The PDK used here is ASAP7 with modified .lib files: the timing, capacitance and power values were changed, while the .lef, .gds and wire RC files are unchanged. All results below are for the modified .lib, and differ from what the original PDK gives.

$ cat config.mk
export PLATFORM = asap7
export DESIGN_NAME = fetch_unit
export DESIGN_NICKNAME = d
export VERILOG_FILES = /design/src/rtl/fetch_unit.sv
export SDC_FILE = /design/constraint.sdc
export NUM_CORES = 1
export LEC_CHECK = 0
export BC_NLDM_LIB_FILES = /design/modified/asap7sc7p5t_AO_RVT_FF_nldm_211120.lib /design/modified/asap7sc7p5t_INVBUF_RVT_FF_nldm_220122.lib /design/modified/asap7sc7p5t_OA_RVT_FF_nldm_211120.lib /design/modified/asap7sc7p5t_SIMPLE_RVT_FF_nldm_211120.lib /design/modified/asap7sc7p5t_SEQ_RVT_FF_nldm_220123.lib
export BUFFER_PORTS_ARGS = -buffer_cell BUFx2_ASAP7_75t_R
export CORE_MARGIN = 1
export CORE_UTILIZATION = 34
export CORNER = BC
export CTS_BUF_LIST = BUFx4_ASAP7_75t_R BUFx8_ASAP7_75t_R
export CTS_CLUSTER_SIZE = 10
export DETAILED_ROUTE_END_ITERATION = 10
export SLEW_MARGIN = 15
export SYNTH_ARGS = -nofsm -noshare
export SYNTH_HDL_FRONTEND = slang
export SYNTH_SLANG_ARGS = --single-unit
$ cat constraint.sdc
# times in ps, capacitances in fF
create_clock -name clk -period 300 [get_ports clk]
set_input_delay 0 -clock clk [delete_from_list [all_inputs] [get_ports clk]]
set_output_delay 0 -clock clk [all_outputs]
set_load 5 [all_outputs]
$ cat src/rtl/fetch_unit.sv
// Instruction fetch stage: owns the PC, issues credit-limited in-order I-cache requests and
// buffers {pc, inst} pairs in a FIFO; response visible next cycle, head held while out_stall.
module fetch_unit #(
    parameter int                    DATA_WIDTH  = 32,
    parameter int                    ADDR_WIDTH  = 32,
    parameter logic [ADDR_WIDTH-1:0] RESET_PC    = '0,
    parameter int                    QUEUE_DEPTH = 4
) (
    input  logic                  clk,
    input  logic                  rst_n,
    input  logic                  redirect_valid,
    input  logic [ADDR_WIDTH-1:0] redirect_target,
    output logic                  ic_req_valid,
    output logic [ADDR_WIDTH-1:0] ic_req_addr,
    input  logic                  ic_req_ready,
    input  logic                  ic_rsp_valid,
    input  logic [DATA_WIDTH-1:0] ic_rsp_data,
    output logic                  out_valid,
    output logic [ADDR_WIDTH-1:0] out_pc,
    output logic [DATA_WIDTH-1:0] out_inst,
    input  logic                  out_stall
);
    localparam int            CW    = $clog2(QUEUE_DEPTH + 1);
    localparam int            OW    = CW + 1;
    localparam int            PW    = $clog2(QUEUE_DEPTH);
    localparam logic [CW-1:0] C_ONE = CW'(1);
    localparam logic [PW-1:0] LAST  = PW'(QUEUE_DEPTH - 1);

    logic [ADDR_WIDTH-1:0] pc_q, pc_d;
    logic [CW-1:0]         count_q, count_d;
    logic [CW-1:0]         outst_q, outst_d;
    logic [CW-1:0]         drop_q, drop_d;
    logic [PW-1:0]         rd_q, rd_d, wr_q, wr_d;
    logic [PW-1:0]         ifl_rd_q, ifl_rd_d, ifl_wr_q, ifl_wr_d;

    logic [ADDR_WIDTH-1:0] fifo_pc   [QUEUE_DEPTH];
    logic [DATA_WIDTH-1:0] fifo_inst [QUEUE_DEPTH];
    logic [ADDR_WIDTH-1:0] ifl_pc    [QUEUE_DEPTH];

    logic          credit, accept, rsp_ok, push, pop;
    logic [OW-1:0] occupancy;

    function automatic logic [PW-1:0] ptr_inc(input logic [PW-1:0] p);
        return (p == LAST) ? '0 : p + PW'(1);
    endfunction

    // Credit counts in-flight requests too, so a response always finds a free slot.
    assign occupancy    = {1'b0, outst_q} + {1'b0, count_q};
    assign credit       = occupancy < OW'(QUEUE_DEPTH);
    assign ic_req_valid = rst_n && !redirect_valid && credit;
    assign ic_req_addr  = pc_q;
    assign accept       = ic_req_valid && ic_req_ready;

    // A response with nothing outstanding is a protocol violation and is ignored.
    assign rsp_ok = ic_rsp_valid && (outst_q != '0);
    assign push   = rsp_ok && !redirect_valid && (drop_q == '0);
    assign pop    = out_valid && !out_stall && !redirect_valid;

    assign out_valid = (count_q != '0);
    assign out_pc    = out_valid ? fifo_pc[rd_q]   : '0;
    assign out_inst  = out_valid ? fifo_inst[rd_q] : '0;

    always_comb begin
        pc_d     = pc_q;
        count_d  = count_q;
        outst_d  = outst_q;
        drop_d   = drop_q;
        rd_d     = rd_q;
        wr_d     = wr_q;
        ifl_rd_d = ifl_rd_q;
        ifl_wr_d = ifl_wr_q;

        if (rsp_ok) begin
            ifl_rd_d = ptr_inc(ifl_rd_q);
            outst_d  = outst_q - C_ONE;
        end

        if (redirect_valid) begin
            // Everything still owed by the cache belongs to the abandoned stream.
            pc_d    = redirect_target;
            count_d = '0;
            rd_d    = '0;
            wr_d    = '0;
            drop_d  = outst_d;
        end else begin
            if (accept) begin
                pc_d     = pc_q + ADDR_WIDTH'(4);
                ifl_wr_d = ptr_inc(ifl_wr_q);
                outst_d  = outst_d + C_ONE;
            end
            if (rsp_ok && (drop_q != '0)) begin
                drop_d = drop_q - C_ONE;
            end
            if (push) begin
                wr_d = ptr_inc(wr_q);
            end
            if (pop) begin
                rd_d = ptr_inc(rd_q);
            end
            if (push && !pop) begin
                count_d = count_q + C_ONE;
            end else if (!push && pop) begin
                count_d = count_q - C_ONE;
            end
        end
    end

    always_ff @(posedge clk or negedge rst_n) begin
        if (!rst_n) begin
            pc_q     <= RESET_PC;
            count_q  <= '0;
            outst_q  <= '0;
            drop_q   <= '0;
            rd_q     <= '0;
            wr_q     <= '0;
            ifl_rd_q <= '0;
            ifl_wr_q <= '0;
        end else begin
            pc_q     <= pc_d;
            count_q  <= count_d;
            outst_q  <= outst_d;
            drop_q   <= drop_d;
            rd_q     <= rd_d;
            wr_q     <= wr_d;
            ifl_rd_q <= ifl_rd_d;
            ifl_wr_q <= ifl_wr_d;
        end
    end

    // Storage arrays need no reset; occupancy is tracked by the counters above.
    always_ff @(posedge clk) begin
        if (accept) begin
            ifl_pc[ifl_wr_q] <= pc_q;
        end
        if (push) begin
            fifo_pc[wr_q]   <= ifl_pc[ifl_rd_q];
            fifo_inst[wr_q] <= ic_rsp_data;
        end
    end

endmodule

$ cat asap7_excerpts/config.mk
# Some lines of asap7/config.mk
# A value set with ?= is a default, which the design's own settings replace.
export DONT_USE_CELLS          = *x1p*_ASAP7* *xp*_ASAP7*
export DONT_USE_CELLS          += SDF* ICG*
export MIN_ROUTING_LAYER       ?= M2
export MIN_CLK_ROUTING_LAYER   ?= M4
export MAX_ROUTING_LAYER       ?= M7
$ cat asap7_excerpts/tech.lef
# Some lines of asap7/lef/asap7_tech_1x_201209.lef
LAYER M1
  TYPE ROUTING ;
  DIRECTION VERTICAL ;
  PITCH 0.036 ;
  WIDTH 0.018 ;
END M1
LAYER M2
  TYPE ROUTING ;
  DIRECTION HORIZONTAL ;
  WIDTH 0.018 ;
  PITCH 0.045 0.036 ;
END M2
LAYER M3
  TYPE ROUTING ;
  DIRECTION VERTICAL ;
  PITCH 0.036 ;
  WIDTH 0.018 ;
END M3
LAYER M4
  TYPE ROUTING ;
  DIRECTION HORIZONTAL ;
  PITCH 0.048 ;
  WIDTH 0.024 ;
END M4
LAYER M5
  TYPE ROUTING ;
  DIRECTION VERTICAL ;
  PITCH 0.048 ;
  WIDTH 0.024 ;
END M5
LAYER M6
  TYPE ROUTING ;
  DIRECTION HORIZONTAL ;
  PITCH 0.064 ;
  WIDTH 0.032 ;
END M6
LAYER M7
  TYPE ROUTING ;
  DIRECTION VERTICAL ;
  PITCH 0.064 ;
  WIDTH 0.032 ;
  TYPE ROUTING ;
  DIRECTION VERTICAL ;
END M7
# Some lines of asap7/lef/asap7sc7p5t_28_R_1x_220121a.lef
SITE asap7sc7p5t
  CLASS CORE ;
  SIZE 0.054 BY 0.270 ;
END asap7sc7p5t
$ cat asap7_excerpts/setRC.tcl
# Some lines of asap7/setRC.tcl
# Resistance in kohm and capacitance in fF, per um of wire. Final timing uses extracted values instead.
set_layer_rc -layer M2 -resistance 4.62311E-02 -capacitance 1.84542E-01
set_layer_rc -layer M3 -resistance 3.63251E-02 -capacitance 1.53955E-01
set_layer_rc -layer M4 -resistance 2.03083E-02 -capacitance 1.89434E-01
set_layer_rc -layer M5 -resistance 1.93005E-02 -capacitance 1.71593E-01
set_layer_rc -layer M6 -resistance 1.18619E-02 -capacitance 1.76146E-01
set_layer_rc -layer M7 -resistance 1.25311E-02 -capacitance 1.47030E-01
set_wire_rc -signal -resistance 3.23151E-02 -capacitance 1.73323E-01
set_wire_rc -clock -resistance 5.13971E-02 -capacitance 1.44549E-01
$ cat asap7_excerpts/modified/cells.lib
/* modified .lib: these are not the original PDK's values */
/* An excerpt, not the whole library; the values are the modified ones that the flow read. Cells:
   for some kinds of gate, the type with the most total area after synthesis of run 1. It also
   covers part of the worst setup path after layout of run 1. Some of that path's arcs have their
   delay table, with only the index points near the path's slews and loads. Where several tables fit
   an arc's edges, the slowest sets its delay; tables that set no delay on this path are left out.
   The other tables are samples, cut to their first index points. All files have the units and
   conditions of the first. Everything else is left out. */
/* /design/modified/asap7sc7p5t_AO_RVT_FF_nldm_211120.lib (modified) */
library (asap7sc7p5t_AO_RVT_FF_nldm_211120) {
  delay_model : table_lookup;
  capacitive_load_unit (1,ff);
  leakage_power_unit : "1pW";
  time_unit : "1ps";
  voltage_unit : "1V";
  input_threshold_pct_fall : 50;
  input_threshold_pct_rise : 50;
  nom_voltage : 0.77;
  output_threshold_pct_fall : 50;
  output_threshold_pct_rise : 50;
  slew_lower_threshold_pct_fall : 10;
  slew_lower_threshold_pct_rise : 10;
  slew_upper_threshold_pct_fall : 90;
  slew_upper_threshold_pct_rise : 90;
  lu_table_template (delay_template_7x7_x1) {
    variable_1 : input_net_transition;
    variable_2 : total_output_net_capacitance;
  }
  cell (AO21x1_ASAP7_75t_R) {
    area : 0.08748;
    leakage_power () {
      value : 131.224;
    }
    pin (Y) {
      direction : output;
      function : "(A1 * A2) + (B)";
      max_capacitance : 46.08;
      timing () {
        related_pin : "A1";
        timing_sense : positive_unate;
        timing_type : combinational;
        cell_rise (delay_template_7x7_x1) {
          index_1 ("5, 10, 20");
          index_2 ("0.72, 1.44, 2.88");
          values ( \
            "10.4597, 12.3893, 15.8454", \
            "11.2044, 13.1372, 16.5888", \
            "12.4375, 14.4056, 17.8939" \
          );
        }
      }
    }
    pin (A1) {
      direction : input;
      capacitance : 0.74401;
      rise_capacitance : 0.74401;
      fall_capacitance : 0.733916;
    }
    pin (A2) {
      direction : input;
      capacitance : 0.761008;
      rise_capacitance : 0.761008;
      fall_capacitance : 0.760801;
    }
    pin (B) {
      direction : input;
      capacitance : 0.761356;
      rise_capacitance : 0.752182;
      fall_capacitance : 0.761356;
    }
  }
}
/* /design/modified/asap7sc7p5t_INVBUF_RVT_FF_nldm_220122.lib (modified) */
library (asap7sc7p5t_INVBUF_RVT_FF_nldm_211120) {
  lu_table_template (delay_template_7x7_x1) {
    variable_1 : input_net_transition;
    variable_2 : total_output_net_capacitance;
  }
  cell (BUFx2_ASAP7_75t_R) {
    area : 0.0729;
    leakage_power () {
      value : 136.556;
    }
    pin (Y) {
      direction : output;
      function : "A";
      max_capacitance : 92.16;
    }
    pin (A) {
      direction : input;
      capacitance : 0.652057;
      rise_capacitance : 0.652057;
      fall_capacitance : 0.651678;
    }
  }
  cell (BUFx3_ASAP7_75t_R) {
    area : 0.08748;
    pin (Y) {
      direction : output;
      function : "A";
      max_capacitance : 92.16;
      timing () {
        related_pin : "A";
        timing_sense : positive_unate;
        timing_type : combinational;
        cell_fall (delay_template_7x7_x1) {
          index_1 ("20, 40, 80");
          index_2 ("1.44, 2.88, 5.76");
          values ( \
            "13.1613, 14.4154, 16.5329", \
            "16.7364, 18.0909, 20.3023", \
            "21.7759, 23.2428, 25.5801" \
          );
        }
      }
    }
    pin (A) {
      direction : input;
      capacitance : 0.78367;
      rise_capacitance : 0.783504;
      fall_capacitance : 0.78367;
    }
  }
  cell (INVx1_ASAP7_75t_R) {
    area : 0.04374;
    leakage_power () {
      value : 30.6592;
    }
    pin (Y) {
      direction : output;
      function : "!A";
      max_capacitance : 46.08;
      timing () {
        related_pin : "A";
        timing_sense : negative_unate;
        timing_type : combinational;
        cell_rise (delay_template_7x7_x1) {
          index_1 ("5, 10");
          index_2 ("0.72, 1.44, 2.88");
          values ( \
            "5.92027, 8.17137, 12.5794", \
            "7.60503, 10.0883, 14.4764" \
          );
        }
      }
    }
    pin (A) {
      direction : input;
      capacitance : 0.881994;
      rise_capacitance : 0.881945;
      fall_capacitance : 0.881994;
    }
  }
}
/* /design/modified/asap7sc7p5t_OA_RVT_FF_nldm_211120.lib (modified) */
library (asap7sc7p5t_OA_RVT_FF_nldm_211120) {
  lu_table_template (delay_template_7x7_x1) {
    variable_1 : input_net_transition;
    variable_2 : total_output_net_capacitance;
  }
  power_lut_template (power_template_7x7_x1) {
    variable_1 : input_transition_time;
    variable_2 : total_output_net_capacitance;
  }
  cell (OA21x2_ASAP7_75t_R) {
    area : 0.10206;
    leakage_power () {
      value : 153.911;
    }
    pin (Y) {
      direction : output;
      function : "(A1 * B) + (A2 * B)";
      max_capacitance : 92.16;
      timing () {
        related_pin : "B";
        timing_sense : positive_unate;
        timing_type : combinational;
        when : "(A1 * !A2)";
        cell_rise (delay_template_7x7_x1) {
          index_1 ("20, 40, 80");
          index_2 ("1.44, 2.88, 5.76");
          values ( \
            "17.0384, 19.3296, 23.2738", \
            "19.5417, 21.8926, 25.8956", \
            "23.1445, 25.5427, 29.6041" \
          );
        }
      }
      internal_power () {
        related_pin : "B";
        when : "(!A1 * A2)";
        rise_power (power_template_7x7_x1) {
          index_1 ("5, 10, 20");
          index_2 ("1.44, 2.88, 5.76");
          values ( \
            "0.247632, 0.259092, 0.271862", \
            "0.240903, 0.251602, 0.265051", \
            "0.235479, 0.243135, 0.247852" \
          );
        }
      }
    }
    pin (A1) {
      direction : input;
      capacitance : 0.717294;
      rise_capacitance : 0.707739;
      fall_capacitance : 0.717294;
    }
    pin (A2) {
      direction : input;
      capacitance : 0.752248;
      rise_capacitance : 0.752248;
      fall_capacitance : 0.752168;
    }
    pin (B) {
      direction : input;
      capacitance : 0.738132;
      rise_capacitance : 0.738132;
      fall_capacitance : 0.729932;
    }
  }
}
/* /design/modified/asap7sc7p5t_SIMPLE_RVT_FF_nldm_211120.lib (modified) */
library (asap7sc7p5t_SIMPLE_RVT_FF_nldm_250407) {
  lu_table_template (delay_template_7x7) {
    variable_1 : input_net_transition;
    variable_2 : total_output_net_capacitance;
  }
  power_lut_template (power_template_7x7) {
    variable_1 : input_transition_time;
    variable_2 : total_output_net_capacitance;
  }
  cell (AND2x2_ASAP7_75t_R) {
    area : 0.08748;
    cell_leakage_power : 86.82;
    leakage_power () {
      value : 86.82;
    }
    pin (Y) {
      direction : output;
      function : "(A * B)";
      max_capacitance : 92.16;
    }
    pin (A) {
      direction : input;
      capacitance : 0.62208;
      rise_capacitance : 0.62208;
      fall_capacitance : 0.60966;
    }
    pin (B) {
      direction : input;
      capacitance : 0.634712;
      rise_capacitance : 0.633753;
      fall_capacitance : 0.634712;
    }
  }
  cell (AND3x1_ASAP7_75t_R) {
    area : 0.08748;
    pin (Y) {
      direction : output;
      function : "(A * B * C)";
      max_capacitance : 46.08;
      timing () {
        related_pin : "A";
        timing_sense : positive_unate;
        timing_type : combinational;
        cell_fall (delay_template_7x7) {
          index_1 ("10, 20, 40");
          index_2 ("0.72, 1.44, 2.88");
          values ( \
            "13.6479, 15.8513, 19.8821", \
            "16.4182, 18.7019, 22.8015", \
            "20.1685, 22.5423, 26.7317" \
          );
        }
      }
    }
    pin (A) {
      direction : input;
      capacitance : 0.718654;
      rise_capacitance : 0.717664;
      fall_capacitance : 0.718654;
    }
    pin (B) {
      direction : input;
      capacitance : 0.673692;
      rise_capacitance : 0.673692;
      fall_capacitance : 0.661404;
    }
    pin (C) {
      direction : input;
      capacitance : 0.709959;
      rise_capacitance : 0.709959;
      fall_capacitance : 0.696826;
    }
  }
  cell (FAx1_ASAP7_75t_R) {
    area : 0.20412;
    cell_leakage_power : 145.43;
    leakage_power () {
      value : 145.43;
    }
    pin (CON) {
      direction : output;
      function : "(!A * !B) + (!A * !CI) + (!B * !CI)";
      max_capacitance : 46.08;
      timing () {
        related_pin : "A";
        timing_sense : negative_unate;
        timing_type : combinational;
        cell_rise (delay_template_7x7) {
          index_1 ("5, 10");
          index_2 ("0.72, 1.44, 2.88");
          values ( \
            "13.3438, 16.9347, 24.0376", \
            "14.6304, 18.2334, 25.3573" \
          );
        }
      }
    }
    pin (SN) {
      direction : output;
      function : "(A * B * !CI) + (A * !B * CI) + (!A * B * CI) + (!A * !B * !CI)";
      max_capacitance : 46.08;
    }
    pin (A) {
      direction : input;
      capacitance : 2.63583;
      rise_capacitance : 2.63583;
      fall_capacitance : 2.63341;
    }
    pin (B) {
      direction : input;
      capacitance : 2.89215;
      rise_capacitance : 2.88794;
      fall_capacitance : 2.89215;
    }
    pin (CI) {
      direction : input;
      capacitance : 2.13016;
      rise_capacitance : 2.12726;
      fall_capacitance : 2.13016;
    }
  }
  cell (NAND2x1_ASAP7_75t_R) {
    area : 0.08748;
    cell_leakage_power : 61.3392;
    leakage_power () {
      value : 61.3392;
    }
    pin (Y) {
      direction : output;
      function : "(!A) + (!B)";
      max_capacitance : 46.08;
      timing () {
        related_pin : "B";
        timing_sense : negative_unate;
        timing_type : combinational;
        cell_rise (delay_template_7x7) {
          index_1 ("80, 160");
          index_2 ("0.72, 1.44");
          values ( \
            "16.2421, 20.5316", \
            "23.0089, 28.5276" \
          );
        }
      }
      internal_power () {
        related_pin : "B";
        rise_power (power_template_7x7) {
          index_1 ("5, 10, 20");
          index_2 ("0.72, 1.44, 2.88");
          values ( \
            "0.303021, 0.3313, 0.357174", \
            "0.276373, 0.300908, 0.329445", \
            "0.266952, 0.28163, 0.301321" \
          );
        }
      }
    }
    pin (A) {
      direction : input;
      capacitance : 0.992662;
      rise_capacitance : 0.992662;
      fall_capacitance : 0.961685;
    }
    pin (B) {
      direction : input;
      capacitance : 0.994106;
      rise_capacitance : 0.992625;
      fall_capacitance : 0.994106;
    }
  }
  cell (NOR2x1_ASAP7_75t_R) {
    area : 0.08748;
    cell_leakage_power : 46.7904;
    leakage_power () {
      value : 46.7904;
    }
    pin (Y) {
      direction : output;
      function : "(!A * !B)";
      max_capacitance : 46.08;
      timing () {
        related_pin : "A";
        timing_sense : negative_unate;
        timing_type : combinational;
        cell_rise (delay_template_7x7) {
          index_1 ("5, 10");
          index_2 ("0.72, 1.44, 2.88");
          values ( \
            "6.45256, 8.24906, 11.7628", \
            "7.61158, 9.46542, 12.9967" \
          );
        }
      }
    }
    pin (A) {
      direction : input;
      capacitance : 1.3618;
      rise_capacitance : 1.31594;
      fall_capacitance : 1.3618;
    }
    pin (B) {
      direction : input;
      capacitance : 1.38024;
      rise_capacitance : 1.38024;
      fall_capacitance : 1.37779;
    }
  }
  cell (OR2x2_ASAP7_75t_R) {
    area : 0.08748;
    cell_leakage_power : 160.199;
    leakage_power () {
      value : 160.199;
    }
    pin (Y) {
      direction : output;
      function : "(A) + (B)";
      max_capacitance : 92.16;
    }
    pin (A) {
      direction : input;
      capacitance : 0.763578;
      rise_capacitance : 0.74681;
      fall_capacitance : 0.763578;
    }
    pin (B) {
      direction : input;
      capacitance : 0.760816;
      rise_capacitance : 0.760816;
      fall_capacitance : 0.760056;
    }
  }
  cell (OR5x1_ASAP7_75t_R) {
    area : 0.11664;
    pin (Y) {
      direction : output;
      function : "(A) + (B) + (C) + (D) + (E)";
      max_capacitance : 46.08;
      timing () {
        related_pin : "D";
        timing_sense : positive_unate;
        timing_type : combinational;
        cell_fall (delay_template_7x7) {
          index_1 ("10, 20, 40");
          index_2 ("5.76, 11.52");
          values ( \
            "46.3342, 60.3161", \
            "47.9035, 61.8925", \
            "50.6158, 64.6232" \
          );
        }
      }
    }
    pin (A) {
      direction : input;
      capacitance : 0.754562;
      rise_capacitance : 0.754562;
      fall_capacitance : 0.75203;
    }
    pin (B) {
      direction : input;
      capacitance : 0.694896;
      rise_capacitance : 0.679742;
      fall_capacitance : 0.694896;
    }
    pin (C) {
      direction : input;
      capacitance : 0.69223;
      rise_capacitance : 0.676341;
      fall_capacitance : 0.69223;
    }
    pin (D) {
      direction : input;
      capacitance : 0.69277;
      rise_capacitance : 0.675647;
      fall_capacitance : 0.69277;
    }
    pin (E) {
      direction : input;
      capacitance : 0.746993;
      rise_capacitance : 0.728779;
      fall_capacitance : 0.746993;
    }
  }
  cell (TIEHIx1_ASAP7_75t_R) {
    area : 0.04374;
    cell_leakage_power : 1.21943;
    leakage_power () {
      value : 1.21943;
    }
    pin (H) {
      direction : output;
      function : "1";
    }
  }
  cell (XNOR2x2_ASAP7_75t_R) {
    area : 0.16038;
    cell_leakage_power : 121.948;
    leakage_power () {
      value : 121.948;
    }
    pin (Y) {
      direction : output;
      function : "(A * B) + (!A * !B)";
      max_capacitance : 92.16;
      timing () {
        related_pin : "A";
        timing_sense : non_unate;
        timing_type : combinational;
        cell_rise (delay_template_7x7) {
          index_1 ("5, 10");
          index_2 ("1.44, 2.88");
          values ( \
            "17.625, 19.5523", \
            "18.6071, 20.539" \
          );
        }
      }
    }
    pin (A) {
      direction : input;
      capacitance : 1.26622;
      rise_capacitance : 1.25872;
      fall_capacitance : 1.26622;
    }
    pin (B) {
      direction : input;
      capacitance : 1.18678;
      rise_capacitance : 1.18678;
      fall_capacitance : 1.07431;
    }
  }
}
/* /design/modified/asap7sc7p5t_SEQ_RVT_FF_nldm_220123.lib (modified) */
library (asap7sc7p5t_SEQ_RVT_FF_nldm_220123) {
  lu_table_template (delay_template_7x7) {
    variable_1 : input_net_transition;
    variable_2 : total_output_net_capacitance;
  }
  power_lut_template (passive_power_template_7x1) {
    variable_1 : input_transition_time;
  }
  cell (DFFASRHQNx1_ASAP7_75t_R) {
    area : 0.37908;
    pin (QN) {
      direction : output;
      function : "IQN";
      max_capacitance : 46.08;
      timing () {
        related_pin : "CLK";
        timing_sense : non_unate;
        timing_type : rising_edge;
        cell_fall (delay_template_7x7) {
          index_1 ("5, 10, 20");
          index_2 ("2.88, 5.76");
          values ( \
            "42.5485, 51.3148", \
            "43.948, 52.7117", \
            "46.5002, 55.2643" \
          );
        }
      }
    }
    pin (CLK) {
      direction : input;
      capacitance : 0.618877;
      rise_capacitance : 0.618877;
      fall_capacitance : 0.618638;
    }
    pin (D) {
      direction : input;
      capacitance : 0.766818;
      rise_capacitance : 0.766818;
      fall_capacitance : 0.763229;
    }
    pin (RESETN) {
      direction : input;
      capacitance : 0.987578;
      rise_capacitance : 0.987578;
      fall_capacitance : 0.984373;
    }
    pin (SETN) {
      direction : input;
      capacitance : 1.43229;
      rise_capacitance : 1.4294;
      fall_capacitance : 1.43229;
    }
    ff (IQN,IQNN) {
      clear : "!SETN";
      clocked_on : "CLK";
      next_state : "!D";
      preset : "!RESETN";
    }
  }
  cell (DFFHQNx1_ASAP7_75t_R) {
    area : 0.2916;
    leakage_power () {
      value : 156.726;
    }
    pin (QN) {
      direction : output;
      function : "IQN";
      max_capacitance : 46.08;
    }
    pin (CLK) {
      direction : input;
      capacitance : 0.642072;
      rise_capacitance : 0.636462;
      fall_capacitance : 0.642072;
      internal_power () {
        when : "(!D * !QN)";
        fall_power (passive_power_template_7x1) {
          index_1 ("5, 10, 20");
          values ( \
            "0.70074, 0.695084, 0.69005" \
          );
        }
      }
    }
    pin (D) {
      direction : input;
      capacitance : 0.76426;
      rise_capacitance : 0.76426;
      fall_capacitance : 0.761685;
    }
    ff (IQN,IQNN) {
      clocked_on : "CLK";
      next_state : "!D";
    }
  }
}
The following results are with the modified .lib, not the original.
# ---- Use of the excerpt's cells after synthesis of run 1
# cell_type n total_area_um2
set synth_cells_by_type {}
lappend synth_cells_by_type {DFFHQNx1 384 111.974}
lappend synth_cells_by_type {OA21x2 357 36.435}
lappend synth_cells_by_type {NAND2x1 395 34.555}
lappend synth_cells_by_type {DFFASRHQNx1 49 18.575}
lappend synth_cells_by_type {AO21x1 168 14.697}
lappend synth_cells_by_type {BUFx2 157 11.445}
lappend synth_cells_by_type {INVx1 248 10.848}
lappend synth_cells_by_type {AND2x2 80 6.998}
lappend synth_cells_by_type {NOR2x1 79 6.911}
lappend synth_cells_by_type {OR2x2 67 5.861}
lappend synth_cells_by_type {BUFx3 28 2.449}
lappend synth_cells_by_type {XNOR2x2 14 2.245}
lappend synth_cells_by_type {AND3x1 13 1.137}
lappend synth_cells_by_type {OR5x1 8 0.933}
lappend synth_cells_by_type {FAx1 1 0.204}
lappend synth_cells_by_type {TIEHIx1 1 0.044}
lappend synth_cells_by_type {{other types (17)} 294 34.103}
lappend synth_cells_by_type {{all cells} 2343 299.415}

# ---- Slew, load and delay along the final worst setup path of run 1
# Loads are pin plus wire capacitance. Wire resistance can move a delay away from a plain table lookup.
dict set report layout_path_start {
  path_type {register to register}
  launch_clk_at_ps 55.5
}
# cell_type pins edge_in_out wire_delay_in_ps input_slew_ps fanout output_load_fF arc_delay_ps out_arrival_ps
set layout_arcs {}
lappend layout_arcs {DFFASRHQNx1 {CLK -> QN} {rise -> fall} 0.0 9.8 5 5.31 51.0 106.5}
lappend layout_arcs {AND3x1 {A -> Y} {fall -> fall} 0.2 36.6 3 2.64 25.2 132.0}
lappend layout_arcs {OR5x1 {D -> Y} {fall -> fall} 0.3 18.7 6 5.89 47.7 180.0}
lappend layout_arcs {BUFx3 {A -> Y} {fall -> fall} 0.7 36.5 4 4.26 18.3 199.0}
lappend layout_arcs {OR3x4 {C -> Y} {fall -> fall} 0.4 9.4 6 7.55 37.9 237.3}
lappend layout_arcs {BUFx6f {A -> Y} {fall -> fall} 0.5 19.9 48 49.55 17.3 255.1}
lappend layout_arcs {NAND2x1 {B -> Y} {fall -> rise} 35.0 112.0 1 1.05 21.1 311.1}
lappend layout_arcs {OA21x2 {B -> Y} {rise -> rise} 0.1 23.3 1 0.81 16.4 327.7}
dict set report layout_capture {
  arrival_time_ps 327.7
  required_ps 345.1
  slack_ps 17.4
}

The following results are with the modified .lib, not the original.
==> results.toml, run 1 <==
[layout]
nFillCells = 4130
num_antenna_cells = 0
nNetsFinal = 2933
area_growth_pct = 18.6
drive_gt1_frac = 0.480

[flow_run]
max_cap_viol_count = 0

[grt]
grt_pass1_vias = 20700
grtUsageTotal = 0.0810
grt_overflow = 0
grt_max_degree = 70
grt_pass1_wl_mm = 10.6

[pwr]
cellLeakagePower_uw = 0.279
pwr-share-seq = 0.331
comb_power_share = 0.478
pwr_density_cell_nw_per_um2 = 32800
clkPwrFrac = 0.191
switching_share = 0.361
p_total_uw = 11700
ir_drop_v = 0.0113
p_int_uw = 7450
p_sw_uw = 4210

[worst_setup_path]
worst_setup_path_end_kind = "flop"
crit_family = "simple AND/OR/NAND/NOR gates"
timing.rr.end = "fifo_inst[2][3]"
r2r_start = "outst_q[2]"
reg2regPathDepth = 7
cp.required_ps = 345
path_max_fanout = 48
crit_chain = "AND3x1 -> OR5x1 -> BUFx3 -> OR3x4 -> BUFx6f -> NAND2x1 -> OA21x2"
cpPeakStageDelay_ps = 51
cp.arrival_ps = 328
crit_slowest_cell = "DFFASRHQNx1"
crit_type = "reg -> reg"
rrSetupSlack_ps = 17
startpoint_type = "flop"
path_buf_inv = 2

[cts]
cts_tree = "done"
cts_sinks = 433
insertion_delay_ps = 56
cts_max_path_buffers = 3
path_clk_slew_ps = 10
post_cts.repair.setup_buffers = 0
clockRootBuffer = "BUFx8"
h-tree-depth = 2
numCtsBuffers = 52

[worst_hold_path]
hp-start = "out_stall"
whs_path_depth = 5
holdPathEnd = "count_q[2]"
min_path_type = "in -> reg"

[floorplan]
core_um2 = 872
die_h_um = 31.7
num_rows = 109
io_pins = 168
start_util = 0.343
die_x_um = 31.7
die_area_um2 = 1000

[synthesis]
syn_inst = 2343
avgSynthCellArea_um2 = 0.128
synth_async_sr_flop_share = 0.113
synth_warnings = 1
synth_seq_cells = 433
yosysUniqueCellTypes = 33
yosys_most_used_dff = "DFFHQNx1"
syn_area_um2 = 299
seq_area_frac_synth = 0.436

[placed_design]
port_buffers = 167
place_hpwl_mm = 4.32
gp_congestion = 0.553

[route]
vias = 22200
drcViolationCount = 0
firstDrtPassIters = 4
drtAntennaViolNets = 0
avgViaCountPerCell = 7.00
avgRoutedWirePerCell_um = 2.16
drtIter0Drc = 439
routed_wl_mm = 6.86

[sta]
slew_viol_final = 0
grt_setup_unrepaired = "false"
fin_crit_ps = 283
skew_ps = 6.93
worst_pin_slew_ps = 159
maxSlewHeadroom = 0.504
hold_viol = 0
finalSetupViolations = 0
tns_ps = 0
period_share = 0.942
fmax_ghz = 3.54

[outcome]
status = "finished, final reports clean"
[layout by cell type, fill, tap and decap left out, types with 9 or more instances in the layout]
cell,Yosys,final
AND2x2,80,80
AND3x1,13,11
AO21x1,168,168
AO32x1,9,9
AOI21x1,37,37
BUFx2,157,541
BUFx3,28,40
BUFx4,0,23
BUFx6f,0,21
BUFx8,0,60
DFFASRHQNx1,49,49
DFFHQNx1,384,384
INVx1,248,246
NAND2x1,395,395
NOR2x1,79,79
OA211x2,169,169
OA21x2,357,357
OAI21x1,9,9
OR2x2,67,67
OR3x1,23,19
OR4x1,14,13
TIEHIx1,1,49
XNOR2x2,14,14
[registers in the layout, indices dropped and copies added, names as in the netlist]
name         flops
count_q          3
fifo_inst      128
rd_q             2
ic_req_addr     32
outst_q          3
fifo_pc        128
wr_q             2
ifl_pc         128
ifl_rd_q         2
ifl_wr_q         2
drop_q           3
[power by group through the flow]
stage	registers (µW)	clock network (µW)	logic, µW
2_1_floorplan	3840	0	4490
3_3_place_gp	3910	0	5280
3_5_place_dp	3920	0	5320
4_1_cts	3860	2240	5580
5_1_grt	3900	2310	5810
6_report	3860	2220	5570
[synth_stat cells, drive strengths merged, types with 4 or more instances]
library cell | count | area, µm²
AOI21 | 37 | 4.32
BUF | 185 | 13.9
OA21 | 357 | 36.4
INV | 248 | 10.8
AND5 | 4 | 0.467
OR3 | 23 | 2.01
OR2 | 67 | 5.86
AO22 | 7 | 0.919
DFFHQN | 384 | 112
AND4 | 4 | 0.408
OA211 | 169 | 19.7
OR4 | 16 | 1.66
XNOR2 | 14 | 2.25
AO32 | 9 | 1.05
DFFASRHQN | 49 | 18.6
OAI21 | 9 | 1.05
AO21 | 168 | 14.7
NOR2 | 79 | 6.91
NAND2 | 395 | 34.6
AND2 | 81 | 7.14
NOR3 | 4 | 0.642
OR5 | 8 | 0.933
AO221 | 7 | 1.02
AND3 | 13 | 1.14
[worst register-to-register path: stages, from the launching register on]
cell and delay, ps:
DFFASRHQNx1 51, AND3x1 25, OR5x1 48, BUFx3 19, OR3x4 38, BUFx6f 18, NAND2x1 56, OA21x2 17
[area by class of cell]
cell class / count / area (µm²) / area share
inverters: 248 / 10.9 / 0.0306
well taps: 273 / 7.96 / 0.0224
flip-flops and latches: 433 / 131 / 0.368
clock buffers: 83 / 12.8 / 0.0362
multi-input cells: 1476 / 144 / 0.406
clock inverters: 4 / 0.539 / 0.00152
repair buffers: 602 / 46.0 / 0.130
tie cells: 49 / 2.14 / 0.00603
[timing repair]
action | CTS | global route
hold endpoints to repair | 227 | 0
hold buffers | 374 | 0
gates resized for setup | 0 | 0
[cell families (layout without fill, tap and decap cells)]
| group | after synthesis | in the layout | share of synthesized area |
|---|---|---|---|
| AOI/OAI and AO/OA | 766 | 766 | 0.266 |
| other | 1 | 49 | 0.000146 |
| DFF | 433 | 433 | 0.436 |
| and+or+nand+nor | 695 | 695 | 0.207 |
| xor gates and xnor gates | 14 | 14 | 0.00750 |
| buffers and inverters | 433 | 937 | 0.0826 |
| adders and majority gates | 1 | 1 | 0.000682 |
[worst max path at each step]
stage               cells past startpoint  startpoint  slack (ps)                to
floorplan                               9  count_q[1]          59        count_q[2]
global placement                        7  outst_q[2]          46   fifo_inst[2][8]
detailed placement                      7  outst_q[2]          44  fifo_inst[2][20]
CTS                                     5  count_q[0]          33      out_inst[16]
global route                            7  outst_q[2]          21   fifo_inst[2][3]
finish                                  7  outst_q[2]          17   fifo_inst[2][3]
[through the flow]
| stage | instance area, µm² | setup WS, ps | utilization | cells | hold slack (ps) |
|---|---|---|---|---|---|
| 6_report | 355 | 17.4 | 0.407 | 3168 | 4.81 |
| 2_1_floorplan | 302 | 59.3 | - | 2391 | -15.4 |
| 5_1_grt | 355 | 20.6 | 0.407 | 3168 | 1.98 |
| 3_5_place_dp | 315 | 44.1 | 0.360 | 2707 | 4.70 |
| 4_1_cts | 355 | 33.2 | 0.407 | 3168 | 0.267 |
| 3_3_place_gp | 315 | 46.3 | 0.360 | 2707 | 4.67 |
[routing by layer]
metal  up-vias  track usage  routed length [µm]
M2       12200        0.196                2880
M7           -            0                   0
M1        8707            -                   -
M5           0       0.0159                 188
M3        1081        0.163                3220
M6           0            0                   0
M4         171       0.0194                 562
(Power assumes the default switching activity.)
==> inputs of run 2 (changes only) <==
CELL_PAD_IN_SITES_DETAIL_PLACEMENT = 1   (was unset)
CELL_PAD_IN_SITES_GLOBAL_PLACEMENT = 1   (was unset)
CORE_MARGIN = unset   (was 1)
PLACE_DENSITY_LB_ADDON = 0.1   (was unset)
clock period = 270 ps   (was 300 ps; I/O delays follow)
The following results are with the modified .lib, not the original.
==> results.toml, run 2 (synthesis results as in run 1) <==
[placed_design]
place_hpwl_mm = 4.64
gp_congestion = 0.535
port_buffers = 167
place_area_um2 = 317

[cts]
path_clk_slew_ps = 10
numCtsBuffers = 54
cts_sinks = 433
cts_max_path_buffers = 3
cts_tree = "done"
insertion_delay_ps = 55
clockRootBuffer = "BUFx8"
h-tree-depth = 2

[sta]
fmax_ghz = 3.79
skew_ps = 5.37
maxSlewHeadroom = 0.539
holdWs_ps = 5.31
hold_viol = 0
finalSetupViolations = 0
period_share = 0.977
worst_pin_slew_ps = 147
fin_crit_ps = 264
slew_viol_final = 0

[pwr]
p_total_uw = 13200
ir_drop_v = 0.0135
pwr_density_cell_nw_per_um2 = 36700
cellLeakagePower_uw = 0.286

[worst_setup_path]
rrSetupSlack_ps = 6
crit_type = "reg -> reg"
crit_slowest_cell = "DFFASRHQNx1"
path_max_fanout = 36
worst_setup_path_end_kind = "flop"
crit_path_frequent_cell = "AND5x1"
cp.arrival_ps = 304
cp.required_ps = 310
crit_chain = "BUFx3 -> OR3x1 -> AND5x1 -> AND2x4 -> BUFx6f -> AND5x1 -> AO221x1 -> BUFx2"
cpPeakStageDelay_ps = 51
startpoint_type = "flop"

[layout]
layout_commonest_cell = "BUFx2"
fin_area_um2 = 359
multi_input_area_um2 = 145
nFillCells = 5531
area_growth_pct = 19.9
drive_gt1_frac = 0.487
nNetsFinal = 2952
largestRegisters = "fifo_inst: 128 flops, fifo_pc: 128 flops, ifl_pc: 128 flops"
num_antenna_cells = 0
seq_area_um2 = 131
layout_common_cells = "BUFx2, NAND2x1, DFFHQNx1, OA21x2, INVx1"

[grt]
grtUsageTotal = 0.0888
grt_pass1_wl_mm = 11.5
grt_max_degree = 117
grt_overflow = 0
grt_pass1_vias = 21600

[route]
drtAntennaViolNets = 0
firstDrtPassIters = 4
drtIter0Drc = 409
routed_wl_mm = 7.44
drcViolationCount = 0
avgViaCountPerCell = 6.89
avgRoutedWirePerCell_um = 2.33
vias = 22000

[floorplan]
die_x_um = 31.7
start_util = 0.343
num_rows = 109
core_um2 = 872
die_h_um = 31.7
io_pins = 168
die_area_um2 = 1000

[outcome]
status = "finished, final reports clean"

[flow_run]
max_cap_viol_count = 0

[worst_hold_path]
min_path_type = "in -> reg"
-- run 2: changes by cell type in the layout (fill, tap and decap cells not counted), moves of 2 or more --
cell,previous run,this run
NAND2x2,0,6
BUFx4,23,25
NAND2x1,395,389
BUFx6f,21,30
BUFx8,60,67
BUFx3,40,45
-- run 2: metal layers --
| layer | wire (µm) | track usage |
|---|---|---|
| M7 | 0 | 0 |
| M6 | 0 | 0 |
| M5 | 150 | 0.0133 |
| M4 | 410 | 0.0197 |
| M3 | 3560 | 0.183 |
| M2 | 3310 | 0.215 |
-- run 2: through the flow --
stage          cells  TNS, ps  setup WS (ps)   util
2_1_floorplan   2391        0           29.3      -
3_3_place_gp    2721        0           21.9  0.363
3_5_place_dp    2721        0           19.6  0.363
4_1_cts         3191        0           1.39  0.411
5_1_grt         3193    -31.6          -8.32  0.411
6_report        3193        0           6.29  0.411
-- run 2: path summary, 6_finish.rpt --
| path | startpoint | end | cells after the start |
|---|---|---|---|
| min in group asynchronous | rst_n | ic_req_addr[2] | 7 |
| worst min-delay path | ic_rsp_valid | ifl_rd_q[1] | 5 |
| worst max register to register | outst_q[0] | ic_req_addr[23] | 8 |
| worst max-delay path | outst_q[0] | ic_req_addr[23] | 8 |
| worst min register to register | ifl_pc[1][31] | ifl_pc[1][31] | 1 |
| max in group asynchronous | rst_n | ic_req_addr[9] | 7 |
-- run 2: layout make-up --
type                       count  share of cell area
tie                           49             0.00597
clock buffer                  91              0.0395
tap                          273              0.0222
sequential                   433               0.364
inverter                     248              0.0303
timing repair buffer         619               0.135
multi-input combinational   1476               0.403
clock inverter                 4            0.000731
-- run 2: report_power, final --
part | switching [µW] | leakage, µW | total, µW | internal (µW)
Sequential | 623 | 0.0628 | 4280 | 3660
Clock | 1040 | 0.0190 | 2630 | 1600
Combinational | 3050 | 0.204 | 6250 | 3200
Total | 4710 | 0.286 | 13200 | 8460
-- run 2: worst max-delay path: cells and delay by family, from the launching register on --
kind | cells | cell delay (ps)
AOI/OAI and AO/OA | 1 | 14
DFF | 1 | 51
buffers and inverters | 3 | 46
and+or+nand+nor | 4 | 124
-- run 2: timing repair --
item                                   CTS  global route
setup buffers                            0             2
endpoints found under the hold margin  222             0
setup endpoints to repair                0            58
gates resized for setup                  0             7
hold buffers                           375             0
==> inputs of run 3 (changes only) <==
CELL_PAD_IN_SITES_DETAIL_PLACEMENT = unset   (was 1)
CELL_PAD_IN_SITES_GLOBAL_PLACEMENT = unset   (was 1)
CTS_BUF_LIST = BUFx8_ASAP7_75t_R   (was BUFx4_ASAP7_75t_R BUFx8_ASAP7_75t_R)
PLACE_DENSITY_LB_ADDON = unset   (was 0.1)
The following results are with the modified .lib, not the original.
==> results.toml, run 3 (synthesis results as in run 1) <==
[pwr]
cellLeakagePower_uw = 0.281
ir_drop_v = 0.0128
pwr_density_cell_nw_per_um2 = 36200

[worst_setup_path]
crit_type = "reg -> out"
startpoint_type = "flop"
rrSetupSlack_ps = 13
worst_setup_path_end_kind = "output pin"
cp.arrival_ps = 262
path_max_fanout = 65
cp.required_ps = 270

[layout]
largestRegisters = "fifo_inst: 128 flops, fifo_pc: 128 flops, ifl_pc: 128 flops"
layout_commonest_cell = "BUFx2"
drive_gt1_frac = 0.478
nFillCells = 4194
final_util = 0.408
area_growth_pct = 19.0
num_antenna_cells = 0
nNetsFinal = 2962
finalNonFillerCells = 3199
fin_area_um2 = 356
layout_common_cells = "BUFx2, NAND2x1, DFFHQNx1, OA21x2, INVx1"

[route]
drtIter0Drc = 391
drtAntennaViolNets = 0
firstDrtPassIters = 4
drcViolationCount = 0
vias = 22300
avgRoutedWirePerCell_um = 2.18
routed_wl_mm = 6.98
avgViaCountPerCell = 6.96

[sta]
worst_pin_slew_ps = 139
slew_viol_final = 0
skew_ps = 6.14
fin_crit_ps = 262
grt_setup_unrepaired = "false"
hold_viol = 0
maxSlewHeadroom = 0.567
tns_ps = 0
finalSetupViolations = 0
period_share = 0.971
fmax_ghz = 3.82

[placed_design]
gp_congestion = 0.548
place_area_um2 = 316
place_hpwl_mm = 4.43
port_buffers = 167
placed_cells = 2728

[grt]
grt_pass1_wl_mm = 10.8
grt_pass1_vias = 20800
grt_overflow = 0
grtUsageTotal = 0.0828
grt_max_degree = 66

[cts]
numCtsBuffers = 53
path_clk_slew_ps = 10
h-tree-depth = 2
insertion_delay_ps = 56
cts_max_path_buffers = 3
clockRootBuffer = "BUFx8"
cts_tree = "done"
cts_sinks = 433

[floorplan]
num_rows = 109
core_um2 = 872
die_x_um = 31.7
die_area_um2 = 1000
io_pins = 168
die_h_um = 31.7
start_util = 0.343

[worst_hold_path]
min_path_type = "in -> reg"

[outcome]
status = "finished, final reports clean"

[flow_run]
max_cap_viol_count = 0
## run 3: changes by cell type in the layout (fill, tap and decap cells not counted), moves of 5 or more
cell	change
BUFx3	+25
BUFx4	-25
BUFx6f	-12
BUFx8	-5
INVx1	+22
NAND2x1	+6
NAND2x2	-6
## run 3: layer usage
layer | up-vias | track usage | routed length [µm]
M1 | 8767 | - | -
M2 | 12200 | 0.201 | 2920
M3 | 1089 | 0.169 | 3330
M4 | 172 | 0.0165 | 550
M5 | 2 | 0.0149 | 172
M6 | 2 | 0 | 0
M7 | - | 0 | 0
## run 3: repair_timing
action                                 CTS  global route
hold buffers                           374             0
setup endpoints to repair                0            44
endpoints found under the hold margin  222             0
gates resized for setup                  0             2
setup buffers                            0             7
## run 3: critical path: stages, from the launching register on
cell,delay [ps]
DFFASRHQNx1,51
AND3x1,38
INVx2,11
BUFx4f,27
OA21x2,29
BUFx2,15
## run 3: worst paths after layout
| check | depth (start not counted) | end | start |
|---|---|---|---|
| max | 5 | out_inst[21] | count_q[1] |
| min | 5 | ifl_rd_q[1] | ic_rsp_valid |
| max reg2reg | 8 | fifo_inst[0][27] | outst_q[0] |
| min reg2reg | 1 | ifl_pc[1][3] | ifl_pc[1][3] |
| max in group asynchronous | 7 | ic_req_addr[5] | rst_n |
| min in group asynchronous | 7 | ic_req_addr[1] | rst_n |
## run 3: through the flow
stage | worst slack, ps | hold slack (ps) | power, µW
finish | 7.91 | 5.25 | 12900
global placement | 21.7 | 4.54 | 10300
CTS | 1.29 | 0.230 | 12900
detailed placement | 20.0 | 4.50 | 10300
floorplan | 29.3 | -15.4 | 9260
global route | 3.74 | 0.804 | 13300
## run 3: cell type report
class | instances | area, µm² | share of cell area
multi-input combinational | 1476 | 144 | 0.405
inverter | 248 | 10.9 | 0.0305
clock buffer | 62 | 10.8 | 0.0304
clock inverter | 28 | 1.40 | 0.00393
sequential | 433 | 131 | 0.366
tie | 49 | 2.14 | 0.00601
tap | 273 | 7.96 | 0.0223
timing repair buffer | 630 | 48.3 | 0.136
## run 3: power breakdown
| part | internal, µW | switching [µW] |
|---|---|---|
| sequential | 3660 | 630 |
| clock | 1280 | 1040 |
| combinational | 3220 | 3060 |
